--- src/rtl/regfile_mp_sb_pkg.sv ---
// regfile_pkg: shared definitions for the multi-port register file.
//   DEF_DATA_W / DEF_ADDR_W / DEF_NUM_RD : default parameter values for regfile_mp_sb
//   addr_t    : address type wide enough for any supported ADDR_W (callers zero-extend)
//   wr_hit_t  : {hit, sel1} result of the write-port match
//   wr_hit()  : tells whether an address is written this cycle and by which port
//               (port 1 wins when both ports target the same address)
package regfile_pkg;

  localparam int DEF_DATA_W = 4;
  localparam int DEF_ADDR_W = 4;
  localparam int DEF_NUM_RD = 2;
  localparam int ADDR_MAX_W = 32;

  typedef logic [ADDR_MAX_W-1:0] addr_t;

  typedef struct packed {
    logic hit;   // some enabled write port targets addr
    logic sel1;  // the stored value comes from port 1
  } wr_hit_t;

  function automatic wr_hit_t wr_hit(input addr_t addr,
                                     input logic  we0,
                                     input addr_t waddr0,
                                     input logic  we1,
                                     input addr_t waddr1);
    wr_hit_t r;
    r.sel1 = we1 && (waddr1 == addr);
    r.hit  = r.sel1 || (we0 && (waddr0 == addr));
    return r;
  endfunction

endpackage

--- src/rtl/regfile_mp_sb_scoreboard.sv ---
// regfile_scoreboard: one busy flag per register for RAW hazard detection.
//   clk, rst_n : clock, asynchronous active-low reset (all flags cleared)
//   sb_set     : issue of an instruction writing register sb_addr -> flag set
//   sb_addr    : destination register being issued
//   clr        : per-register writeback hit vector -> flag cleared
//   busy       : all busy flags
//   any_busy   : OR of all busy flags
// A set and a clear of the same register in one cycle leave it busy: the set
// belongs to a newer producer than the value being written back.
module regfile_scoreboard
  import regfile_pkg::*;
#(
  parameter int DEPTH    = 16,
  parameter int ADDR_W   = 4,
  parameter int ZERO_REG = 0
) (
  input  logic              clk,
  input  logic              rst_n,
  input  logic              sb_set,
  input  logic [ADDR_W-1:0] sb_addr,
  input  logic [DEPTH-1:0]  clr,
  output logic [DEPTH-1:0]  busy,
  output logic              any_busy
);

  logic [DEPTH-1:0] set_vec;
  logic [DEPTH-1:0] busy_q;

  always_comb begin
    set_vec = '0;
    if (sb_set) set_vec[sb_addr] = 1'b1;
    // Register 0 is hard-wired when ZERO_REG is set, so it never has a producer.
    if (ZERO_REG != 0) set_vec[0] = 1'b0;
  end

  always_ff @(posedge clk or negedge rst_n) begin
    if (!rst_n) begin
      busy_q <= '0;
    end else begin
      busy_q <= set_vec | (busy_q & ~clr);
    end
  end

  assign busy     = busy_q;
  assign any_busy = |busy_q;

endmodule

--- src/rtl/regfile_mp_sb.sv ---
// regfile_mp_sb: multi-port register file with busy scoreboard.
//   clk, rst_n          : clock, asynchronous active-low reset
//   we0/waddr0/wdata0   : write port 0 (ALU writeback)
//   we1/waddr1/wdata1   : write port 1 (load writeback), wins on address clash
//   raddr  [NUM_RD*ADDR_W] : read addresses, port i at [i*ADDR_W +: ADDR_W]
//   rdata  [NUM_RD*DATA_W] : combinational read data, port i at [i*DATA_W +: DATA_W]
//   rbusy  [NUM_RD]        : busy flag of the register each port reads
//   sb_set/sb_addr      : mark destination register busy at issue
//   any_busy            : at least one register is busy
// Build option REGFILE_BYPASS_EN: when defined, a read of an address written in
// the same cycle returns the write data (port 1 first) and reports not busy,
// unless that address is also being issued. When undefined, reads come only
// from the array and there is no combinational path from the write ports.
// While rst_n is low all read outputs are forced to 0.
module regfile_mp_sb
  import regfile_pkg::*;
#(
  parameter int DATA_W   = DEF_DATA_W,
  parameter int ADDR_W   = DEF_ADDR_W,
  parameter int NUM_RD   = DEF_NUM_RD,
  parameter int ZERO_REG = 0
) (
  input  logic                     clk,
  input  logic                     rst_n,
  input  logic                     we0,
  input  logic [ADDR_W-1:0]        waddr0,
  input  logic [DATA_W-1:0]        wdata0,
  input  logic                     we1,
  input  logic [ADDR_W-1:0]        waddr1,
  input  logic [DATA_W-1:0]        wdata1,
  input  logic [NUM_RD*ADDR_W-1:0] raddr,
  output logic [NUM_RD*DATA_W-1:0] rdata,
  output logic [NUM_RD-1:0]        rbusy,
  input  logic                     sb_set,
  input  logic [ADDR_W-1:0]        sb_addr,
  output logic                     any_busy
);

  localparam int DEPTH = 1 << ADDR_W;

  logic [DATA_W-1:0] regs [DEPTH];
  logic [DEPTH-1:0]  wr_en;
  logic [DEPTH-1:0]  wr_sel1;
  logic [DEPTH-1:0]  busy;
  addr_t             wa0;
  addr_t             wa1;

  assign wa0 = addr_t'(waddr0);
  assign wa1 = addr_t'(waddr1);

  // Write decode: one enable and one port select per register.
  always_comb begin
    wr_en   = '0;
    wr_sel1 = '0;
    for (int n = 0; n < DEPTH; n++) begin
      {wr_en[n], wr_sel1[n]} = wr_hit(addr_t'(n), we0, wa0, we1, wa1);
    end
    if (ZERO_REG != 0) begin
      wr_en[0]   = 1'b0;
      wr_sel1[0] = 1'b0;
    end
  end

  // Storage array. A write in flight when reset asserts is simply lost.
  always_ff @(posedge clk or negedge rst_n) begin
    if (!rst_n) begin
      for (int n = 0; n < DEPTH; n++) regs[n] <= '0;
    end else begin
      for (int n = 0; n < DEPTH; n++) begin
        if (wr_en[n]) regs[n] <= wr_sel1[n] ? wdata1 : wdata0;
      end
    end
  end

  regfile_scoreboard #(
    .DEPTH   (DEPTH),
    .ADDR_W  (ADDR_W),
    .ZERO_REG(ZERO_REG)
  ) u_sb (
    .clk     (clk),
    .rst_n   (rst_n),
    .sb_set  (sb_set),
    .sb_addr (sb_addr),
    .clr     (wr_en),
    .busy    (busy),
    .any_busy(any_busy)
  );

  // Read ports.
  for (genvar i = 0; i < NUM_RD; i++) begin : g_rd
    logic [ADDR_W-1:0] ra;
    logic [DATA_W-1:0] rd_val;
    logic              rd_busy;
`ifdef REGFILE_BYPASS_EN
    wr_hit_t           byp;
`endif

    assign ra = raddr[i*ADDR_W +: ADDR_W];

    always_comb begin
      rd_val  = regs[ra];
      rd_busy = busy[ra];
`ifdef REGFILE_BYPASS_EN
      byp = wr_hit(addr_t'(ra), we0, wa0, we1, wa1);
      if (byp.hit) begin
        rd_val = byp.sel1 ? wdata1 : wdata0;
        // The value being forwarded completes the old producer; only a
        // simultaneous issue to the same register keeps it marked busy.
        if (!(sb_set && (sb_addr == ra))) rd_busy = 1'b0;
      end
`endif
      if ((ZERO_REG != 0) && (ra == '0)) begin
        rd_val  = '0;
        rd_busy = 1'b0;
      end
      if (!rst_n) begin
        rd_val  = '0;
        rd_busy = 1'b0;
      end
    end

    assign rdata[i*DATA_W +: DATA_W] = rd_val;
    assign rbusy[i]                  = rd_busy;
  end

endmodule

--- config.mk ---
export PLATFORM = asap7
export DESIGN_NAME = regfile_mp_sb
export DESIGN_NICKNAME = d
export VERILOG_FILES = /design/src/rtl/regfile_mp_sb_pkg.sv /design/src/rtl/regfile_mp_sb_scoreboard.sv /design/src/rtl/regfile_mp_sb.sv
export SDC_FILE = /design/constraint.sdc
export NUM_CORES = 1
export LEC_CHECK = 0
export BUFFER_PORTS_ARGS = -buffer_cell BUFx2_ASAP7_75t_R
export CORE_ASPECT_RATIO = 0.75
export CORE_MARGIN = 3
export CORE_UTILIZATION = 56
export CORNER = WC
export CTS_CLUSTER_DIAMETER = 25
export DETAILED_ROUTE_END_ITERATION = 16
export HOLD_SLACK_MARGIN = 12.0
export PLACE_DENSITY_LB_ADDON = 0.15
export SYNTH_ARGS = -nofsm -noshare
export SYNTH_HDL_FRONTEND = slang
export SYNTH_SLANG_ARGS = --single-unit
--- constraint.sdc ---
# times in ps, capacitances in fF
create_clock -name clk -period 385 [get_ports clk]
set_input_delay 77 -clock clk [delete_from_list [all_inputs] [get_ports clk]]
set_output_delay 77 -clock clk [all_outputs]
set_load 2 [all_outputs]
### After elaboration in Yosys (flattened, before gate mapping)

Index checks and enable logic that the tools add are counted.
W data, S select, Z words.

| cells by class | value |
|---|---|
| $lt $le $gt $ge | 6 |
| equality and inequality tests | 30 |
| mux-type cells | 33 |
| bitwise logic cells | 5 |
| reduce and logical (&&, ||, !) cells | 52 |

Operator list:

| operator | number |
|---|---|
| $mux W4 | 22 |
| $eq A4 B4 Y1 const B | 16 |
| $logic_not A32 Y1 | 2 |
| $logic_and A1 B1 Y1 | 33 |
| $bmux W4 S4 | 2 |
| $eq A4 B3 Y1 const B | 8 |
| $and A16 B16 Y16 | 1 |
| $eq A4 B2 Y1 const B | 4 |
| $logic_or A1 B1 Y1 | 16 |
| $mux W16 | 1 |
| $not A16 Y16 | 1 |
| $or A16 B16 Y16 | 1 |
| $reduce_or A16 Y1 | 1 |
| $lt A4 B5 Y1 const B | 3 |
| $ge A5 B5 Y1 const B | 2 |
| $not A4 Y5 | 2 |
| $bmux W1 S4 | 2 |
| $eq A4 B1 Y1 const B | 2 |
| $mux W1 | 5 |
| $demux W1 S4 | 1 |
| $ge A4 B1 Y1 const B | 1 |

| storage, ports and cells | value |
|---|---|
| register bits | 80 |
| output and inout port bits | 11 |
| logic and storage cells | 143 |

### Logic depth before layout (Yosys ltp)

Gate-level depths: netlist of the first run.

| logic depth | value |
|---|---|
| depth after elaboration | 6 |
| gate-level depth with buffers | 7 |
| depth with buffers taken out | 5 |

### Modules after synthesis

A second synthesis of the first run with hierarchy kept.

| unflattened totals | value |
|---|---|
| cells, all modules | 698 |
| area, all modules | 90.848 um2 |

Modules (own cells, without submodules):

| module | times used | cells an instance | area an instance (um2) | seq. area each (um2) |
|---|---|---|---|---|
| regfile_mp_sb | 1 | 630 | 80.161 | 24.261 |
| regfile_scoreboard | 1 | 68 | 10.687 | 6.065 |

### Least setup slack after synthesis of the first run

OpenSTA, ideal clock, no wires.

| timing path | value |
|---|---|
| kind | input-to-output |
| start point | input port raddr[0] |
| end point | output port rbusy[0] |
| arrival | 321.9 ps |
| required time | 308.0 ps |
| slack | -13.9 ps |
| stages | 7 |
| buffers on the path | 2 |
| cells stage by stage | BUFx2 AND2x2 AO21x1 AO22x1 AO221x1 OAI22x1 BUFx2 |

| on the way | value |
|---|---|
| word-level cells in the longest chain between the ends | 3 |

Ends and longest elaborated chain:

| what | line | text |
|---|---|---|
| from (decl) | regfile_mp_sb.sv:31 | `input logic [NUM_RD*ADDR_W-1:0] raddr,` |
| $bmux W1 S4 | regfile_mp_sb.sv:102 | `rd_busy = busy[ra];` |
| $mux W1 (implied by the code) | regfile_mp_sb.sv:102 |  |
| $mux W1 | regfile_mp_sb.sv:116 | `if (!rst_n) begin` |
| to (decl) | regfile_mp_sb.sv:33 | `output logic [NUM_RD-1:0] rbusy,` |

No other way between the ends. The select of a mux whose other input is x is not followed.

### Final worst setup path of the first run

| timing path | value |
|---|---|
| start point | register regs[19] in the netlist's numbering |
| end point | output port rdata[7] |

| on the way | value |
|---|---|
| word-level cells in the longest chain between the ends | 4 |

Ends and longest elaborated chain:

| what | line | text |
|---|---|---|
| from (decl) | regfile_mp_sb.sv:41 | `logic [DATA_W-1:0] regs [DEPTH];` |
| from (signal, indexed assignment) | regfile_mp_sb.sv:70 | `if (wr_en[n]) regs[n] <= wr_sel1[n] ? wdata1 : wdata0;` |
| $bmux W4 S4 | regfile_mp_sb.sv:101 | `rd_val = regs[ra];` |
| $mux W4 (implied by the code) (2 in series) | regfile_mp_sb.sv:101 |  |
| $mux W4 | regfile_mp_sb.sv:116 |  |
| to (decl) | regfile_mp_sb.sv:32 | `output logic [NUM_RD*DATA_W-1:0] rdata,` |

No other way between the ends. The select of a mux whose other input is x is not followed.

==> results by group, run 1 <==
Cells and area
  • Most frequent cells in the layout: AO21x1 (118), BUFx2 (99), AND2x2 (93)
  • Antenna cells: 0
  • Share of cells above drive strength 1: 0.363
  • Multi-input logic area: approximately 53 µm²
  • Non-filler cells, final: roughly 960
  • FF/Latch Area: roughly 30 µm²
  • Fin nets: between 900 and 1000
  • Fillers: 862
  • Area Overhead vs Synth: 15.1%
  • Commonest non-fill, non-tap cell in the layout: AO21x1

Routing
  • Vias/cell: roughly 8.4
  • Via count: about 8000
  • Wire per inst: approximately 2.8 µm
  • Initial drt markers: between 300 and 400
  • DRC: 0
  • Final WL: 2.65 mm
  • Final antenna-violating net count: 0
  • Pre-antenna DRT Iters: 4

Yosys
  • Post-Syn Area: 90.5 µm²
  • Compound-Gate Fraction of Synth Area: 0.343
  • Synth cell types: 34
  • Main combinational cell family by area after synthesis: compound AO/OA/AOI/OAI gates
  • Mean Syn Cell Area: about 0.13 µm²
  • Synth Register Bits: 80
  • Adder-cell share of the synthesized area: 0
  • Mapped Cells: just over 700
  • XOR/XNOR share of the synthesized area: 0
  • Top post-synthesis cells by area: DFFASRHQNx1 (33%), AO21x1 (11%), AND2x2 (9.0%), AO221x1 (8.1%), OA21x2 (5.4%)
  • Post-synthesis simple-gate area fraction: 0.245
  • Synth top area share: 0.335
  • Sequential-to-total area share from yosys stat: 0.335
  • Post-synth top area cell: DFFASRHQNx1
  • Synthesis warning total: 1

Worst setup path
  • Startpoint types: flip-flop
  • CP Max Fanout: 3
  • RR Startpoint: u_sb.busy[11]$_DFF_PN0_
  • CP endpoint kind: primary output
  • CP Launch Point: regs[19]$_DFFE_PN0P_
  • WP data required: between 300 and 400 ps
  • Crit path arrival time: between 400 and 500 ps
  • Setup CP Type: reg2out
  • Worst reg-to-reg setup slack: approximately 96 ps

Clock network
  • H-Tree Level Count: 3
  • CTS Sinks: 80
  • CTS tree: done
  • Worst skew pair latency: 95 ps
  • CTS clk-pin slew, worst paths: 39 ps
  • # hold bufs at CTS: 0
  • Root Driver: BUFx4
  • Clock buffer depth: 2
  • Total CTS buffers: 9

Global route
  • Largest net degree at the start of global routing: 67
  • Global-route wire length before repair: a little under 4 mm
  • Gr usage total: 0.0886
  • Vias in the first global route: about 7000
  • Total gr overflow: 0

Power
  • Power per cell area: about 6800 mW/mm²
  • Power Total: ~0.7 mW
  • Static Leakage: just over 1000 nW
  • VDD IR max: approximately 2.8 mV

Placement
  • IO Port Bufs: 43
  • Placed insts: slightly above 900
  • HPWL after DPL: roughly 2.1 mm
  • GPL Wtd Cong: 0.632

Die
  • Rows: 39
  • Die Wd: roughly 21 µm
  • DIE AREA: between 300 and 400 µm²
  • Core ar.: approximately 150 µm²
  • Initial Util: 0.587
  • Top Ports: between 40 and 50
  • DIE HEIGHT: approximately 17 µm

STA
  • RSZ-0062 raised after global routing: yes
  • Worst Skew: 0 ps
  • Max Slew Vio Count: 0
  • Final WS setup: -134 ps
  • Final setup viols: 11
  • Setup_tns: -1363 ps
  • Rel. slew slack: 0.326
  • Hold_ws: around 30 ps
  • Fin crit period: approximately 520 ps
  • Period utilisation layout: 1.35
  • Slew @ Worst Pin: 216 ps
  • Achievable frequency: around 1900 MHz
  • Fin. Hold Viols: 0

Status
  • Status: finished with violations
  • Failing checks: negative setup slack

Min path
  • Hold Crit Class: in2reg
  • Hold path startpoint: wdata1[3]

Run
  • Max_cap viols: 0
==> sequential cells by signal (all words and copies together) (netlist names) <==
name and count:
regs 64, u_sb.busy 16
==> synth_stat cells, drive strengths merged <==
master       n
OR2          1
AOI21        6
NOR2        51
OA21        48
BUF         64
AOI22        1
AO33         2
AO32        12
OR3          2
OR5          5
AO21       118
AND5        11
OAI22       11
NAND2       41
DFFASRHQN   80
INV         40
OA22         1
TIEHI        1
OA211        3
AO222        8
OAI21        8
AND2        94
AO22        12
AND4         5
AND3        36
AO221       50
==> timing repair <==
| action | 4_1_cts | 5_1_grt |
|---|---|---|
| setup endpoints to repair | 11 | 11 |
| pin swaps | 13 | 1 |
| gates resized for setup | 13 | 0 |
| setup buffers | 5 | 2 |
==> routing by layer <==
metal  vias to the layer above  wire length [µm]  part of all wire  GRT usage
M4                          51               528              0.20     0.0490
M7                           -                 0                 0          0
M3                         837              1160              0.44      0.160
M6                           0                 0                 0          0
M5                           0                59             0.022     0.0165
M1                        2835                 -                 -          -
M2                        4272               905              0.34      0.207
==> cells by family after synthesis <==
group / Yosys count
simple gates: 246
flops: 80
buf+inv: 104
other cells: 1
compound gates: 280
==> critical path, stage by stage (launching register included) <==
cell         delay, ps
DFFASRHQNx1        117
AND2x2              47
AO21x1              32
AO22x1              40
AO221x1             53
OAI22x1             20
BUFx3               37
==> per-stage QoR <==
stage	worst slack, ps	util	instance area (µm²)
after floorplan	-3.45	-	94.0
after global placement	-62.5	0.662	102
after detailed placement	-65.1	0.662	102
after CTS	-135	0.675	104
after global routing	-152	0.676	104
final	-134	0.676	104
==> where the power goes <==
| group | total, mW | internal (mW) | switching (mW) |
|---|---|---|---|
| clock network | 0.113 | 0.0435 | 0.0693 |
| registers | 0.294 | 0.239 | 0.0550 |
| logic | 0.299 | 0.177 | 0.121 |
==> worst paths after layout <==
check                                          end  cells after the start
max in group asynchronous      regs[6]$_DFFE_PN0P_                      2
min in group asynchronous  u_sb.busy[12]$_DFF_PN0_                      2
hold reg to reg               regs[46]$_DFFE_PN0P_                      1
setup / recovery                          rdata[7]                      6
hold / removal                regs[27]$_DFFE_PN0P_                      3
setup reg to reg           u_sb.busy[11]$_DFF_PN0_                      5
==> final cells by class <==
class,count,area share
clock buffer,12,0.0109
clock inverter,4,0.00350
inverter,40,0.0179
multi-input combinational,526,0.511
sequential,80,0.291
tap,78,0.0218
tie,80,0.0336
timing repair buffer,137,0.111
(Power assumes the default switching activity.)
==> run 2, diff against run 1 <==
==> constraint.sdc (replaced) <==
# times in ps, capacitances in fF
create_clock -name clk -period 415 [get_ports clk]
set_input_delay 83 -clock clk [delete_from_list [all_inputs] [get_ports clk]]
set_output_delay 83 -clock clk [all_outputs]
set_load 2 [all_outputs]
==> run 2 against run 1 <==
The run still ends with negative setup slack unresolved. Via count about the same. Critical path depth unchanged. Combinational power decreased by 11%. Worst hold slack better by 11 ps. Utilization decreased by 0.92 points. First-iteration DRC count rose by 6.3%. Routed wire length increased by 1.5%. Clock skew unchanged. Global-route usage about the same. Register-to-register slack improved by 50 ps. Sequential cell count is the same. Highest routed layer is now M6. Critical endpoint unchanged.
==> results by group, run 2 (synthesized netlist as in run 1, its figures left out) <==
Status
  • Status: finished with violations
  • Failing checks: negative setup slack

Placement
  • HPWL after DPL: 2.08 mm (+1.0%)
  • IO Port Bufs: 43 (unchanged)
  • Pre-CTS setup slack: -48.0 ps (+17.1 ps)
  • Placed insts: 916 (-1.9%)
  • GPL Wtd Cong: 0.634 (+0.41%)
  • Placed inst area: 100 µm² (-1.5%)

Cells and area
  • Area Overhead vs Synth: 13.6%
  • Fillers: 829 (-3.8%)
  • FF/Latch Area: 30.3 µm² (unchanged)
  • Share of cells above drive strength 1: 0.351 (-0.0122)
  • Non-filler cells, final: 939 (-1.9%)
  • Fin nets: 890 (-1.9%)
  • Finished Cell Area: 103 µm² (-1.4%)
  • Core Util, Final: 0.667 (-0.00918)
  • Max FFs per register: 64 (unchanged)
  • Most frequent cells in the layout: AO21x1 (118), AND2x2 (93), BUFx2 (81)
  • Multi-input logic area: 53.2 µm² (about the same)
  • Commonest non-fill, non-tap cell in the layout: AO21x1
  • Reg with most FFs: regs
  • Antenna cells: 0 (unchanged)

STA
  • Hold_ws: 41.3 ps (+11.3 ps)
  • Rel. slew slack: 0.174 (-0.152)
  • Fin. Hold Viols: 0 (unchanged)
  • Period utilisation layout: 1.29
  • Fin crit period: 536 ps
  • RSZ-0062 raised after global routing: yes
  • Max Slew Vio Count: 0 (unchanged)
  • Worst Skew: 0 ps (unchanged)
  • Achievable frequency: ~1900 MHz
  • Final WS setup: -121 ps (+12.4 ps)
  • Setup_tns: -1133 ps (+230 ps)
  • Final setup viols: 11 (unchanged)
  • Slew @ Worst Pin: 264 ps (+48.6 ps)

Die
  • DIE HEIGHT: 17.0 µm (unchanged)
  • Core ar.: 154 µm² (unchanged)
  • Rows: 39 (unchanged)
  • Top Ports: 44 (unchanged)
  • Die Wd: 20.7 µm (unchanged)
  • DIE AREA: 352 µm² (unchanged)
  • Initial Util: 0.587 (unchanged)

Global route
  • Global-route wire length before repair: 3.95 mm (-0.13%)
  • Total gr overflow: 0 (unchanged)
  • Vias in the first global route: 6772 (-2.4%)
  • Largest net degree at the start of global routing: 74 (+10%)
  • Gr usage total: 0.0890 (+0.000378)

Clock network
  • CTS tree: done
  • Worst skew pair latency: 95 ps (about the same)
  • Total CTS buffers: 9 (unchanged)
  • CTS Sinks: 80 (unchanged)
  • H-Tree Level Count: 3 (unchanged)
  • Clock buffer depth: 2 (unchanged)
  • CTS clk-pin slew, worst paths: 40 ps (about the same)
  • Root Driver: BUFx4

Run
  • Max_cap viols: 0 (unchanged)

Power
  • VDD IR max: 2.46 mV (-11%)
  • Power Total: 0.651 mW (-7.8%)
  • Power per cell area: 6330 mW/mm² (-6.6%)
  • Static Leakage: 994 nW (-3.2%)

Worst setup path
  • Worst path slowest cell: DFFASRHQNx1
  • WP buf/inv: 1 (unchanged)
  • Critical path, cell by cell: AND2x2 > AO21x1 > AO22x1 > AO221x1 > OAI22x1 > BUFx3
  • Worst path top cell family by delay: compound AO/OA/AOI/OAI gates
  • CP Max Fanout: 3 (unchanged)
  • Largest stage delay, worst path: 123 ps (+5 ps)
  • Startpoint types: flip-flop
  • Setup CP Type: reg2out
  • CP endpoint kind: primary output
  • WP data required: 332 ps (+24 ps)
  • Crit path arrival time: 453 ps (+12 ps)

Routing
  • Initial drt markers: 387 (+6.3%)
  • Final WL: 2.69 mm (+1.5%)
  • Final antenna-violating net count: 0 (unchanged)
  • Vias/cell: 8.52 (+2.0%)
  • Via count: 8001 (+0.075%)
  • Pre-antenna DRT Iters: 4 (unchanged)
  • DRC: 0 (unchanged)
  • Wire per inst: 2.86 µm (+3.5%)

Min path
  • Hold Crit Class: in2reg
run 2: cell count changes in the layout (fill, tap and decap cells not counted), moves of 2 or more:
cell | previous run | this run
BUFx6f | 15 | 12
INVx4 | 1 | 3
BUFx2 | 99 | 81
BUFx3 | 23 | 26
run 2: repair_timing:
action                                  CTS  global route
endpoints found under the hold margin     7             0
hold buffers                              2             0
endpoints found under the setup margin   11            11
gates resized for setup                  14             1
setup buffers                             2             4
pin swaps                                10             8
run 2: per-layer routing:
layer	vias to the layer above	wire [µm]	GRT usage
M6	0	1	0
M2	4214	915	0.213
M3	921	1180	0.159
M4	64	527	0.0454
M1	2800	-	-
M5	2	70	0.0174
M7	-	0	0
run 2: path summary, 6_finish.rpt:
path	startpoint	endpoint	slack (ps)	cells past startpoint
min in group asynchronous	rst_n	u_sb.busy[5]$_DFF_PN0_	45	3
worst min register to register	regs[44]$_DFFE_PN0P_	regs[44]$_DFFE_PN0P_	93	1
max in group asynchronous	rst_n	u_sb.busy[7]$_DFF_PN0_	249	3
worst max-delay path	regs[27]$_DFFE_PN0P_	rdata[7]	-121	6
worst min-delay path	sb_addr[2]	u_sb.busy[5]$_DFF_PN0_	41	2
worst max register to register	regs[19]$_DFFE_PN0P_	regs[19]$_DFFE_PN0P_	146	4
run 2: layout make-up:
class	instances	share of cell area
multi-input cells	526	0.518
tie cells	80	0.0340
clock inverters	4	0.00355
well taps	78	0.0221
repair buffers	120	0.0980
clock buffers	11	0.0113
inverters	40	0.0182
flip-flops and latches	80	0.295
run 2: worst register-to-register path, stage delays in order, from the launching register on:
cell	delay [ps]
DFFASRHQNx1	117
BUFx2	46
NOR2x1	16
AO221x1	35
OA21x2	33
run 2: power by group:
group / leakage [nW] / switching [mW] / internal [mW]
clock network: 25.1 / 0.0650 / 0.0429
registers: 201 / 0.0546 / 0.222
logic: 768 / 0.107 / 0.158
total: 994 / 0.227 / 0.423
